[config.mk]
export PLATFORM = asap7
export DESIGN_NAME = prog_loader
export DESIGN_NICKNAME = d
export VERILOG_FILES = /design/src/rtl/prog_loader_pkg.sv /design/src/rtl/prog_loader.sv
export SDC_FILE = /design/constraint.sdc
export NUM_CORES = 1
export LEC_CHECK = 0
export BUFFER_PORTS_ARGS = -buffer_cell BUFx2_ASAP7_75t_R
export CORE_ASPECT_RATIO = 0.75
export CORE_MARGIN = 1.2
export CORE_UTILIZATION = 56
export CORNER = BC
export CTS_CLUSTER_DIAMETER = 30
export DETAILED_ROUTE_END_ITERATION = 8
export PLACE_DENSITY = 0.81
export SYNTH_ARGS = -nofsm -noshare
export SYNTH_HDL_FRONTEND = slang
export SYNTH_SLANG_ARGS = --single-unit
[constraint.sdc]
# times in ps, capacitances in fF
create_clock -name i_clock -period 380 [get_ports i_clock]
set_input_delay 57 -clock i_clock [delete_from_list [all_inputs] [get_ports i_clock]]
set_output_delay 57 -clock i_clock [all_outputs]
set_load 1 [all_outputs]
[src/rtl/prog_loader_pkg.sv]
// Shared types and constants for the program loader: FSM states, frame marker and widths.
package prog_loader_pkg;

    localparam logic [7:0] SYNC_BYTE = 8'hA5;
    localparam int         ADDR_W    = 16;
    localparam int         INSTR_W   = 18;

    typedef enum logic [3:0] {
        IDLE,
        LEN_HI,
        LEN_LO,
        W0,
        W1,
        W2,
        WRITE,
        CSUM,
        DONE,
        ERR
    } loaderState_e;

endpackage

[src/rtl/prog_loader.sv]
// Framed byte-stream loader for the 18-bit program RAM; holds the CPU until an image is loaded.
// Define PROG_LOADER_CHECKSUM_EN to expect and verify a trailing XOR checksum byte.
module prog_loader
    import prog_loader_pkg::*;
#(
    parameter logic [7:0] SYNC_BYTE = prog_loader_pkg::SYNC_BYTE,
    parameter int         ADDR_W    = prog_loader_pkg::ADDR_W,
    parameter int         INSTR_W   = prog_loader_pkg::INSTR_W
) (
    input  logic               i_clock,
    input  logic               i_reset_n,
    input  logic [0:7]         i_rxData,
    input  logic               i_rxValid,
    output logic               o_rxReady,
    output logic [0:ADDR_W-1]  o_wAddr,
    output logic [0:INSTR_W-1] o_wData,
    output logic               o_wEn,
    output logic               o_cpuHold,
    output logic               o_done,
    output logic               o_error
);

    // Bit 0 of the port is the MSB, so a plain copy gives a conventional [7:0] byte.
    logic [7:0]         rxByte;
    logic               accept;
    logic               isSync;
    loaderState_e       state;
    loaderState_e       stateNext;
    logic [ADDR_W-1:0]  lenN;
    logic [ADDR_W-1:0]  wAddr;
    logic [ADDR_W-1:0]  addrInc;
    logic [INSTR_W-1:0] wData;
    logic               lastWord;

    assign rxByte   = i_rxData;
    assign accept   = i_rxValid && o_rxReady;
    assign isSync   = (rxByte == SYNC_BYTE);
    assign addrInc  = wAddr + ADDR_W'(1);
    assign lastWord = (addrInc == lenN);
    assign o_wAddr  = wAddr;
    assign o_wData  = wData;

`ifdef PROG_LOADER_CHECKSUM_EN
    logic [7:0] csum;

    always_ff @(posedge i_clock or negedge i_reset_n) begin
        if (!i_reset_n) begin
            csum <= 8'd0;
        end else if (accept) begin
            case (state)
                IDLE, DONE, ERR: if (isSync) csum <= 8'd0;
                LEN_HI, LEN_LO, W0, W1, W2: csum <= csum ^ rxByte;
                default: ;
            endcase
        end
    end
`endif

    // NOTE: sequential state uses non-blocking assignments so every register samples pre-edge values.
    always_ff @(posedge i_clock or negedge i_reset_n) begin
        if (!i_reset_n) state <= IDLE;
        else            state <= stateNext;
    end

    // NOTE: stateNext is defaulted first so no path through the case leaves it unassigned (no latch).
    always_comb begin
        stateNext = state;
        case (state)
            IDLE, DONE, ERR: if (accept && isSync) stateNext = LEN_HI;
            LEN_HI:          if (accept) stateNext = LEN_LO;
            LEN_LO: begin
                if (accept) begin
                    if (lenN[15:8] == 8'd0 && rxByte == 8'd0) begin
`ifdef PROG_LOADER_CHECKSUM_EN
                        stateNext = CSUM;
`else
                        stateNext = DONE;
`endif
                    end else begin
                        stateNext = W0;
                    end
                end
            end
            W0:     if (accept) stateNext = (rxByte[7:2] != 6'd0) ? ERR : W1;
            W1:     if (accept) stateNext = W2;
            W2:     if (accept) stateNext = WRITE;
            WRITE: begin
                if (lastWord) begin
`ifdef PROG_LOADER_CHECKSUM_EN
                    stateNext = CSUM;
`else
                    stateNext = DONE;
`endif
                end else begin
                    stateNext = W0;
                end
            end
`ifdef PROG_LOADER_CHECKSUM_EN
            CSUM:   if (accept) stateNext = (rxByte == csum) ? DONE : ERR;
`endif
            default: stateNext = IDLE;
        endcase
    end

    // Outputs are registered from the next state so they line up with the state they describe.
    always_ff @(posedge i_clock or negedge i_reset_n) begin
        if (!i_reset_n) begin
            lenN      <= '0;
            wAddr     <= '0;
            wData     <= '0;
            o_rxReady <= 1'b1;
            o_wEn     <= 1'b0;
            o_cpuHold <= 1'b1;
            o_done    <= 1'b0;
            o_error   <= 1'b0;
        end else begin
            o_rxReady <= (stateNext != WRITE);
            o_wEn     <= (stateNext == WRITE);
            o_cpuHold <= (stateNext != DONE);
            o_done    <= (stateNext == DONE);
            o_error   <= (stateNext == ERR);

            if (state == WRITE) wAddr <= addrInc;

            if (accept) begin
                case (state)
                    IDLE, DONE, ERR: if (isSync) wAddr <= '0;
                    LEN_HI: lenN[15:8]   <= rxByte;
                    LEN_LO: lenN[7:0]    <= rxByte;
                    W0:     wData[17:16] <= rxByte[1:0];
                    W1:     wData[15:8]  <= rxByte;
                    W2:     wData[7:0]   <= rxByte;
                    default: ;
                endcase
            end
        end
    end

endmodule

==> impl_metrics.yaml, run 1 <==
outcome:
  outcome: "finished, final reports clean"
routing:
  drtIter0Drc: 80
  viasPerCell: 6.76
  first_pass_iters: 4
  wl_um: 973
  vias: 3482
  ant_nets: 0
  wl_per_cell_um: 1.89
  post-route-drc-count: 0
finish:
  n_antenna_cell: 0
  fin_nets: 463
  finalCoreUtilization: 0.683
  final-instance-count-excl-fill: 515
  drive_above_1_share: 0.341
  area_delta_synth_final_pct: 17.2
sta:
  period_share: 0.753
  finalCriticalPeriod_ps: 286
  final-hold-violation-count: 0
  relSlewSlack: 0.660
  timing.final.ws_setup_ps: 93.8
  finalClockSkew_ps: 3.59
  tns_ps: 0
  tightestPinTransition_ps: 109
  setup-violations-final: 0
  final_max_slew_viol_count: 0
  max_freq_mhz: 3490
  rsz0062_at_grt: "false"
global_route:
  grt_pass1_vias: 3176
  overflow: 0
  track_usage: 0.0862
  grt_max_degree: 35
  grt_first_pass_wirelength_mm: 1.55
power:
  p_leak_nw: 31.7
  ir_drop_uv: 7400
  cellPowerDensity_mw_per_mm2: 11800
logic_synthesis:
  ys_ff_latch: 59
  synthTopCellsByArea: "DFFASRHQNx1, NAND2x1, OA21x2, XNOR2x2, INVx1"
  yosys.area_share.simple: 0.244
  synth-compound-area-share: 0.145
  ys_warn_count: 1
  synth_common_cells: "DFFASRHQNx1, INVx1, NAND2x1"
  synth_ff_type: "DFFASRHQNx1"
  synth-async-reset-ratio: 1.00
  synth-seq-area-share: 0.456
  synth.distinct_cells: 32
  synth_comb_area_leader: "simple AND/OR/NAND/NOR gates"
  synth_fa_ha_area_frac: 0
  yosysTopAreaCellShare: 0.456
  synth_xor_area_frac: 0.0823
  synth_most_common_cell: "DFFASRHQNx1"
  netlist_instances: 347
  syn_area_um2: 49.1
  synth_area_leader_cell: "DFFASRHQNx1"
  avgSynthCellArea_um2: 0.141
worst_setup_path:
  arrival_ps: 318
  crit_required_ps: 412
  end_kind: "flop"
  critical_path_class: "flop to flop"
  cp-start-kind: "flop"
  cp_max_fo: 15
placed_design:
  port_buffers: 49
  dp_worst_setup_slack_ps: 99.6
  dp.cells: 499
  gp_congestion: 0.559
  hpwl_um: 727
flow_run:
  drv_cap: 0
clocking:
  hold_buffers: 0
  cts_setup_buffers: 0
  clkTransAtPathRegs_ps: 17
  cts_tree: "built"
  clock-sinks: 59
  cts_buffers: 9
  clock_latency_ps: 47
  clockRootBuffer: "BUFx4"
  htree_levels: 3
  post_cts_resized: 0
  cts_buffer_depth: 2
floorplanning:
  io-pin-count: 50
  dieArea_um2: 139
  fp.dieW_um: 13.2
  core_area_um2: 84.1
  rows: 29
  die_y_um: 10.5
  start_util: 0.583
min_path:
  hold_path.class: "input pin to asynchronous set/reset pin"
-- area by class of cell --
| class | count | area [µm²] |
|---|---|---|
| Fill cell | 451 | 26.7 |
| Multi-Input combinational cell | 220 | 23.1 |
| Sequential cell | 59 | 22.4 |
| Timing Repair Buffer | 51 | 3.75 |
| Tie cell | 59 | 2.58 |
| Inverter | 52 | 2.27 |
| Tap cell | 58 | 1.69 |
| Clock buffer | 10 | 1.15 |
| Clock inverter | 6 | 0.554 |
-- metal layers --
metal  wire length, µm  GRT usage  part of all wire  up-vias
M7                   0          0                 0        -
M6                   0          0                 0        0
M5                  41     0.0295             0.042        2
M4                 125     0.0290              0.13       45
M3                 463      0.164              0.48      264
M2                 344      0.200              0.35     1888
M1                   -          -                 -     1283
-- cell families after synthesis --
logic type / Yosys count
xor+xnor: 25
other cells: 1
compound gates: 67
flops: 59
buf+inv: 67
simple gates: 128
-- power by group --
| part | internal (mW) | switching [mW] |
|---|---|---|
| clock network | 0.0849 | 0.102 |
| registers | 0.236 | 0.0457 |
| logic | 0.129 | 0.0832 |
| total | 0.450 | 0.231 |
-- path summary, 6_finish.rpt --
path                             start          end  slack [ps]  cells after the start
max in group asynchronous    i_reset_n   o_wAddr[1]         280                      2
min in group i_clock       i_rxData[2]     lenN[13]          29                      2
hold / removal               i_reset_n   o_wData[0]          20                      1
setup / recovery           o_wAddr[12]     state[3]          94                      6
hold reg to reg            o_wData[13]  o_wData[13]          48                      2
setup reg to reg           o_wAddr[12]     state[3]          94                      6
-- cells in the final DEF, fill, tap and decap left out, types with 11 or more instances in the layout --
cell / count
AO21x1: 15
XNOR2x2: 16
INVx1: 52
OR3x1: 18
AND3x1: 11
OR4x1: 12
NAND2x1: 41
TIEHIx1: 59
AND2x2: 17
DFFASRHQNx1: 59
OA21x2: 30
BUFx2: 49
-- sequential cells by signal, summed over array words and instances, names as in the netlist --
| signal | cells |
|---|---|
| o_wAddr | 16 |
| o_done | 1 |
| lenN | 16 |
| o_rxReady | 1 |
| o_wData | 18 |
| o_error | 1 |
| o_wEn | 1 |
| state | 4 |
| o_cpuHold | 1 |
-- critical path, stage by stage (launching register included) --
cell and delay (ps):
DFFASRHQNx1 59, OR5x2 62, OR4x1 45, OR2x2 21, AO221x1 21, OR5x2 47
OAI21x1 12
-- per-stage QoR --
step / power (mW) / area [µm²] / hold WS, ps
after floorplan: 0.465 / 51.6 / 31.2
after global placement: 0.494 / 55.8 / 47.5
after detailed placement: 0.498 / 55.8 / 47.7
after CTS: 0.681 / 57.5 / 23.2
after global routing: 0.700 / 57.5 / 23.0
final: 0.681 / 57.5 / 20.4
Power figures use the tool's default switching activity.
==> run 2: changes to the inputs <==
==> constraint.sdc (replaced) <==
# times in ps, capacitances in fF
create_clock -name i_clock -period 270 [get_ports i_clock]
set_input_delay 40.5 -clock i_clock [delete_from_list [all_inputs] [get_ports i_clock]]
set_output_delay 40.5 -clock i_clock [all_outputs]
set_load 1 [all_outputs]
==> impl_metrics.yaml, run 2 (synthesis gave the netlist of run 1 again) <==
outcome:
  outcome: "finished, final reports clean"
worst_setup_path:
  cp.buffers_inverters: 1
  cp-start-kind: "flop"
  crit_family: "simple AND/OR/NAND/NOR gates"
  arrival_ps: 294
  path_cells: "OR5x2 > BUFx3 > OR3x1 > AO22x1 > AO221x1 > OR5x2 > OAI21x1"
  end_kind: "flop"
  cp_common_cell: "OR5x2"
  r2r-start: "o_wAddr[15]"
  critical_path_class: "flop to flop"
  max_stage_delay_ps: 53
  crit_required_ps: 301
  cp_max_fo: 8
  startpoint: "o_wAddr[15]"
  cpMaxStageDelayCell: "OR5x2"
routing:
  vias: 3442
  m3WireLength_um: 430
  drtIter0Drc: 82
  viasPerCell: 6.52
  ant_nets: 0
  first_pass_iters: 4
  post-route-drc-count: 0
  wl_per_cell_um: 1.79
  wl_m2_um: 359
  highest_layer: "M5"
  wl_um: 946
  m4WireLength_um: 119
min_path:
  hold_path.class: "input pin to asynchronous set/reset pin"
sta:
  tns_ps: 0
  max_freq_mhz: 3800
  rsz0062_at_grt: "false"
  relSlewSlack: 0.608
  final-hold-violation-count: 0
  period_share: 0.974
  setup-violations-final: 0
  finalCriticalPeriod_ps: 263
  final_max_slew_viol_count: 0
  finalClockSkew_ps: 3.03
  tightestPinTransition_ps: 125
  holdWs_ps: 13.3
  timing.final.ws_setup_ps: 6.94
clocking:
  cts_tree: "built"
  hold_buffers: 0
  post_cts_resized: 0
  cts_buffer_depth: 2
  clkTransAtPathRegs_ps: 17
  htree_levels: 3
  clock-sinks: 59
  clockRootBuffer: "BUFx4"
  cts_setup_buffers: 0
  clock_latency_ps: 46
  cts_buffers: 9
global_route:
  track_usage: 0.0855
  grt_first_pass_wirelength_mm: 1.53
  grt_pass1_vias: 3172
  overflow: 0
  grt_max_degree: 38
power:
  swShare: 0.329
  seqPwrFrac: 0.425
  cellPowerDensity_mw_per_mm2: 15900
  p_int_mw: 0.623
  power.switching_mw: 0.306
  ir_drop_uv: 8880
  p_leak_nw: 33.7
  p_comb_frac: 0.322
  p_clk_frac: 0.253
finish:
  mostFrequentLayoutCells: "DFFASRHQNx1, TIEHIx1, INVx1, BUFx2, NAND2x1"
  drive_above_1_share: 0.360
  largest_register_ffs: 18
  fillCellCount: 453
  area_delta_synth_final_pct: 19.3
  n_antenna_cell: 0
  fin_nets: 477
  final-instance-count-excl-fill: 528
floorplanning:
  core_area_um2: 84.1
  dieArea_um2: 139
  io-pin-count: 50
  rows: 29
  die_y_um: 10.5
  fp.dieW_um: 13.2
  start_util: 0.583
placed_design:
  dp.cells: 513
  dp_worst_setup_slack_ps: 10.5
  gp_congestion: 0.569
  port_buffers: 49
  hpwl_um: 723
flow_run:
  drv_cap: 0
run 2: cell types whose count changed in the layout (fill, tap and decap cells not counted), sizes merged:
cell  previous run  this run
BUF             61        76
INV             58        56
run 2: final timing paths:
| kind | endpoint | slack, ps | cells after the start |
|---|---|---|---|
| max | state[3] | 7 | 7 |
| min | o_wData[7] | 13 | 1 |
| max reg2reg | state[3] | 7 | 7 |
| min reg2reg | o_wData[3] | 48 | 2 |
| max in group asynchronous | o_wAddr[8] | 194 | 2 |
| min in group i_clock | lenN[13] | 15 | 2 |
run 2: worst reg2reg max path, delay by kind of cell, from the launching register on:
| family | cells | stage delay [ps] |
|---|---|---|
| flip-flops | 1 | 53 |
| buffers and inverters | 1 | 25 |
| AO/OA/AOI/OAI | 3 | 51 |
| AND/OR/NAND/NOR | 3 | 121 |
run 2: cell type report:
class                           count  area [µm²]  area share
Timing Repair Buffer               65        5.03      0.0859
Clock inverter                      4       0.321     0.00548
Inverter                           52        2.27      0.0388
Clock buffer                       11        1.17      0.0199
Multi-Input combinational cell    220        23.1       0.395
Tap cell                           58        1.69      0.0289
Tie cell                           59        2.58      0.0441
Sequential cell                    59        22.4       0.382
run 2: per-layer routing:
metal / global-route usage / vias to the layer above
M1: - / 1312
M2: 0.203 / 1836
M3: 0.158 / 244
M4: 0.0315 / 50
M5: 0.0280 / 0
M6: 0 / 0
M7: 0 / -
run 2: through the flow:
step / instance area, µm² / power, mW / util
floorplan: 51.6 / 0.655 / -
global placement: 57.1 / 0.696 / 0.678
detailed placement: 57.1 / 0.700 / 0.678
CTS: 58.6 / 0.931 / 0.696
global route: 58.6 / 0.959 / 0.696
finish: 58.6 / 0.929 / 0.696
run 2: power groups by stage:
stage                     clock network, mW  logic [mW]  registers [mW]
after CTS                             0.236       0.299           0.396
after global routing                  0.246       0.313           0.400
after floorplan                           0       0.267           0.388
after global placement                    0       0.294           0.402
after detailed placement                  0       0.298           0.403
final                                 0.235       0.299           0.395
==> run 3: changes to the inputs <==
--- a/config.mk
+++ b/config.mk
@@ -5,6 +5,7 @@
 export SDC_FILE = /design/constraint.sdc
 export NUM_CORES = 1
 export LEC_CHECK = 0
+export ABC_AREA = 1
 export BUFFER_PORTS_ARGS = -buffer_cell BUFx2_ASAP7_75t_R
 export CORE_ASPECT_RATIO = 0.75
 export CORE_MARGIN = 1.2
@@ -12,7 +13,7 @@
 export CORNER = BC
 export CTS_CLUSTER_DIAMETER = 30
 export DETAILED_ROUTE_END_ITERATION = 8
-export PLACE_DENSITY = 0.81
+export PLACE_DENSITY = 0.8
 export SYNTH_ARGS = -nofsm -noshare
 export SYNTH_HDL_FRONTEND = slang
 export SYNTH_SLANG_ARGS = --single-unit
==> impl_metrics.yaml, run 3 <==
routing:
  wl_mm: 1.18
  ant_nets: 0
  m4WireLength_um: 136
  viasPerCell: 6.57
  post-route-drc-count: 0
  wl_m2_um: 430
  wl_per_cell_um: 1.78
  drtIter0Drc: 150
  first_pass_iters: 4
  m3WireLength_um: 573
  vias: 4339
sta:
  finalCriticalPeriod_ps: 262
  tns_ps: 0
  max_freq_mhz: 3820
  relSlewSlack: 0.658
  final-hold-violation-count: 0
  rsz0062_at_grt: "false"
  finalClockSkew_ps: 3.23
  final_max_slew_viol_count: 0
  timing.final.ws_setup_ps: 8.22
  setup-violations-final: 0
  tightestPinTransition_ps: 109
  period_share: 0.970
power:
  finalPower_mw: 1.57
  cellPowerDensity_mw_per_mm2: 22700
  ir_drop_uv: 5430
  p_leak_nw: 37.7
clocking:
  htree_levels: 3
  cts_buffer_depth: 2
  clock-sinks: 59
  clock_latency_ps: 47
  post_cts_resized: 0
  clockRootBuffer: "BUFx4"
  cts_buffers: 9
  clkTransAtPathRegs_ps: 18
  cts_tree: "built"
flow_run:
  drv_cap: 0
min_path:
  hold_start: "i_rxData[5]"
  hold_path.class: "input pin to flop"
floorplanning:
  die_y_um: 11.3
  dieArea_um2: 161
  start_util: 0.579
  fp.dieW_um: 14.2
  core_area_um2: 102
  io-pin-count: 50
  rows: 32
logic_synthesis:
  syn_area_um2: 58.9
  synth_comb_area_leader: "simple AND/OR/NAND/NOR gates"
  synth_most_common_cell: "INVx1"
  synth-async-reset-ratio: 1.00
  synth-seq-area-share: 0.380
  synth-compound-area-share: 0.182
  synth_ff_type: "DFFASRHQNx1"
  ys_ff_latch: 59
  synth_fa_ha_area_frac: 0
  ys_warn_count: 1
  synth_area_leader_cell: "DFFASRHQNx1"
  synthTopCellsByArea: "DFFASRHQNx1, NOR2x1, INVx1, AO21x1, NAND2x1"
  avgSynthCellArea_um2: 0.126
  netlist_instances: 468
  synth_xor_area_frac: 0.0465
  yosys.area_share.simple: 0.299
  yosysTopAreaCellShare: 0.380
  synth.distinct_cells: 30
  synth_common_cells: "INVx1, NOR2x1, DFFASRHQNx1"
finish:
  largest_register_ffs: 18
  fin_nets: 602
  drive_above_1_share: 0.252
  area_delta_synth_final_pct: 17.5
  mostFrequentLayoutCells: "INVx1, NOR2x1, DFFASRHQNx1, TIEHIx1, BUFx2"
  layout_commonest_cell: "INVx1"
  n_antenna_cell: 0
placed_design:
  port_buffers: 49
  gp_congestion: 0.579
  hpwl_um: 927
  dp_worst_setup_slack_ps: 14.2
global_route:
  grt_pass1_vias: 4036
  track_usage: 0.0948
  overflow: 0
  grt_max_degree: 31
  grt_first_pass_wirelength_mm: 1.93
worst_setup_path:
  r2r-start: "o_wAddr[13]"
  cp_max_fo: 4
  startpoint: "o_wAddr[13]"
  arrival_ps: 295
  cp-start-kind: "flop"
  crit_required_ps: 303
  end_kind: "flop"
  critical_path_class: "flop to flop"
outcome:
  outcome: "finished, final reports clean"
-- run 3: cell types whose count changed in the layout (fill, tap and decap cells not counted), moves of 8 or more --
cell,change
XNOR2x2,-15
OR2x2,-9
AO21x1,+28
OAI21x1,+11
AND2x2,-11
AOI21x1,+15
NOR2x1,+74
OA21x2,-19
XOR2x2,+8
INVx1,+39
OR3x1,-18
-- run 3: final timing paths --
check / end / slack, ps / cells after the start
min reg2reg: state[2] / 47 / 1
min in group asynchronous: o_wAddr[2] / 7 / 1
max: state[1] / 8 / 11
min: o_wData[15] / 6 / 2
max reg2reg: state[1] / 8 / 11
max in group asynchronous: o_wData[7] / 199 / 2
-- run 3: cell families after synthesis --
group | after synthesis
buffers and inverters | 110
xor gates and xnor gates | 17
DFF | 59
AOI/OAI and AO/OA | 104
other | 1
and+or+nand+nor | 177
-- run 3: per-layer routing --
| metal | vias to the layer above | track usage | part of all wire |
|---|---|---|---|
| M7 | - | 0 | 0 |
| M6 | 0 | 0 | 0 |
| M5 | 0 | 0.0233 | 0.031 |
| M4 | 46 | 0.0302 | 0.12 |
| M3 | 289 | 0.189 | 0.49 |
| M2 | 2364 | 0.219 | 0.37 |
| M1 | 1640 | - | - |
-- run 3: area by class of cell --
| class | count | area [µm²] |
|---|---|---|
| Clock inverter | 6 | 0.554 |
| Inverter | 97 | 4.34 |
| Timing Repair Buffer | 67 | 5.21 |
| Sequential cell | 59 | 22.4 |
| Clock buffer | 10 | 1.15 |
| Fill cell | 557 | 32.5 |
| Tie cell | 59 | 2.58 |
| Multi-Input combinational cell | 298 | 31.1 |
| Tap cell | 64 | 1.87 |
-- run 3: power by group --
part	leakage, nW	internal (mW)	switching (mW)
clock	1.34	0.120	0.148
combinational	29.6	0.355	0.392
sequential	6.75	0.448	0.106
-- run 3: worst max-delay path: stages, from the launching register on --
cell	delay [ps]
DFFASRHQNx1	56
NOR2x1	30
AND2x4	24
NAND2x2	16
NOR2x2	11
NOR2x1	15
XOR2x2	27
NOR2x1	9
NAND2x1	12
NOR2x1	12
AO21x2	23
NAND2x1	8
-- run 3: repair_timing --
| action | 4_1_cts | 5_1_grt |
|---|---|---|
| hold buffers | 0 | 0 |
| endpoints found under the setup margin | 0 | 2 |
| endpoints found under the hold margin | 0 | 0 |
| setup buffers | 0 | 2 |
-- run 3: stage by stage --
stage / util / cells / hold WS, ps / area, µm²
2_1_floorplan: - / 526 / 14.7 / 61.4
3_3_place_gp: 0.662 / 642 / 46.6 / 67.3
3_5_place_dp: 0.662 / 642 / 46.5 / 67.3
4_1_cts: 0.678 / 658 / 6.60 / 69.0
5_1_grt: 0.680 / 660 / 4.78 / 69.2
6_report: 0.680 / 660 / 6.42 / 69.2
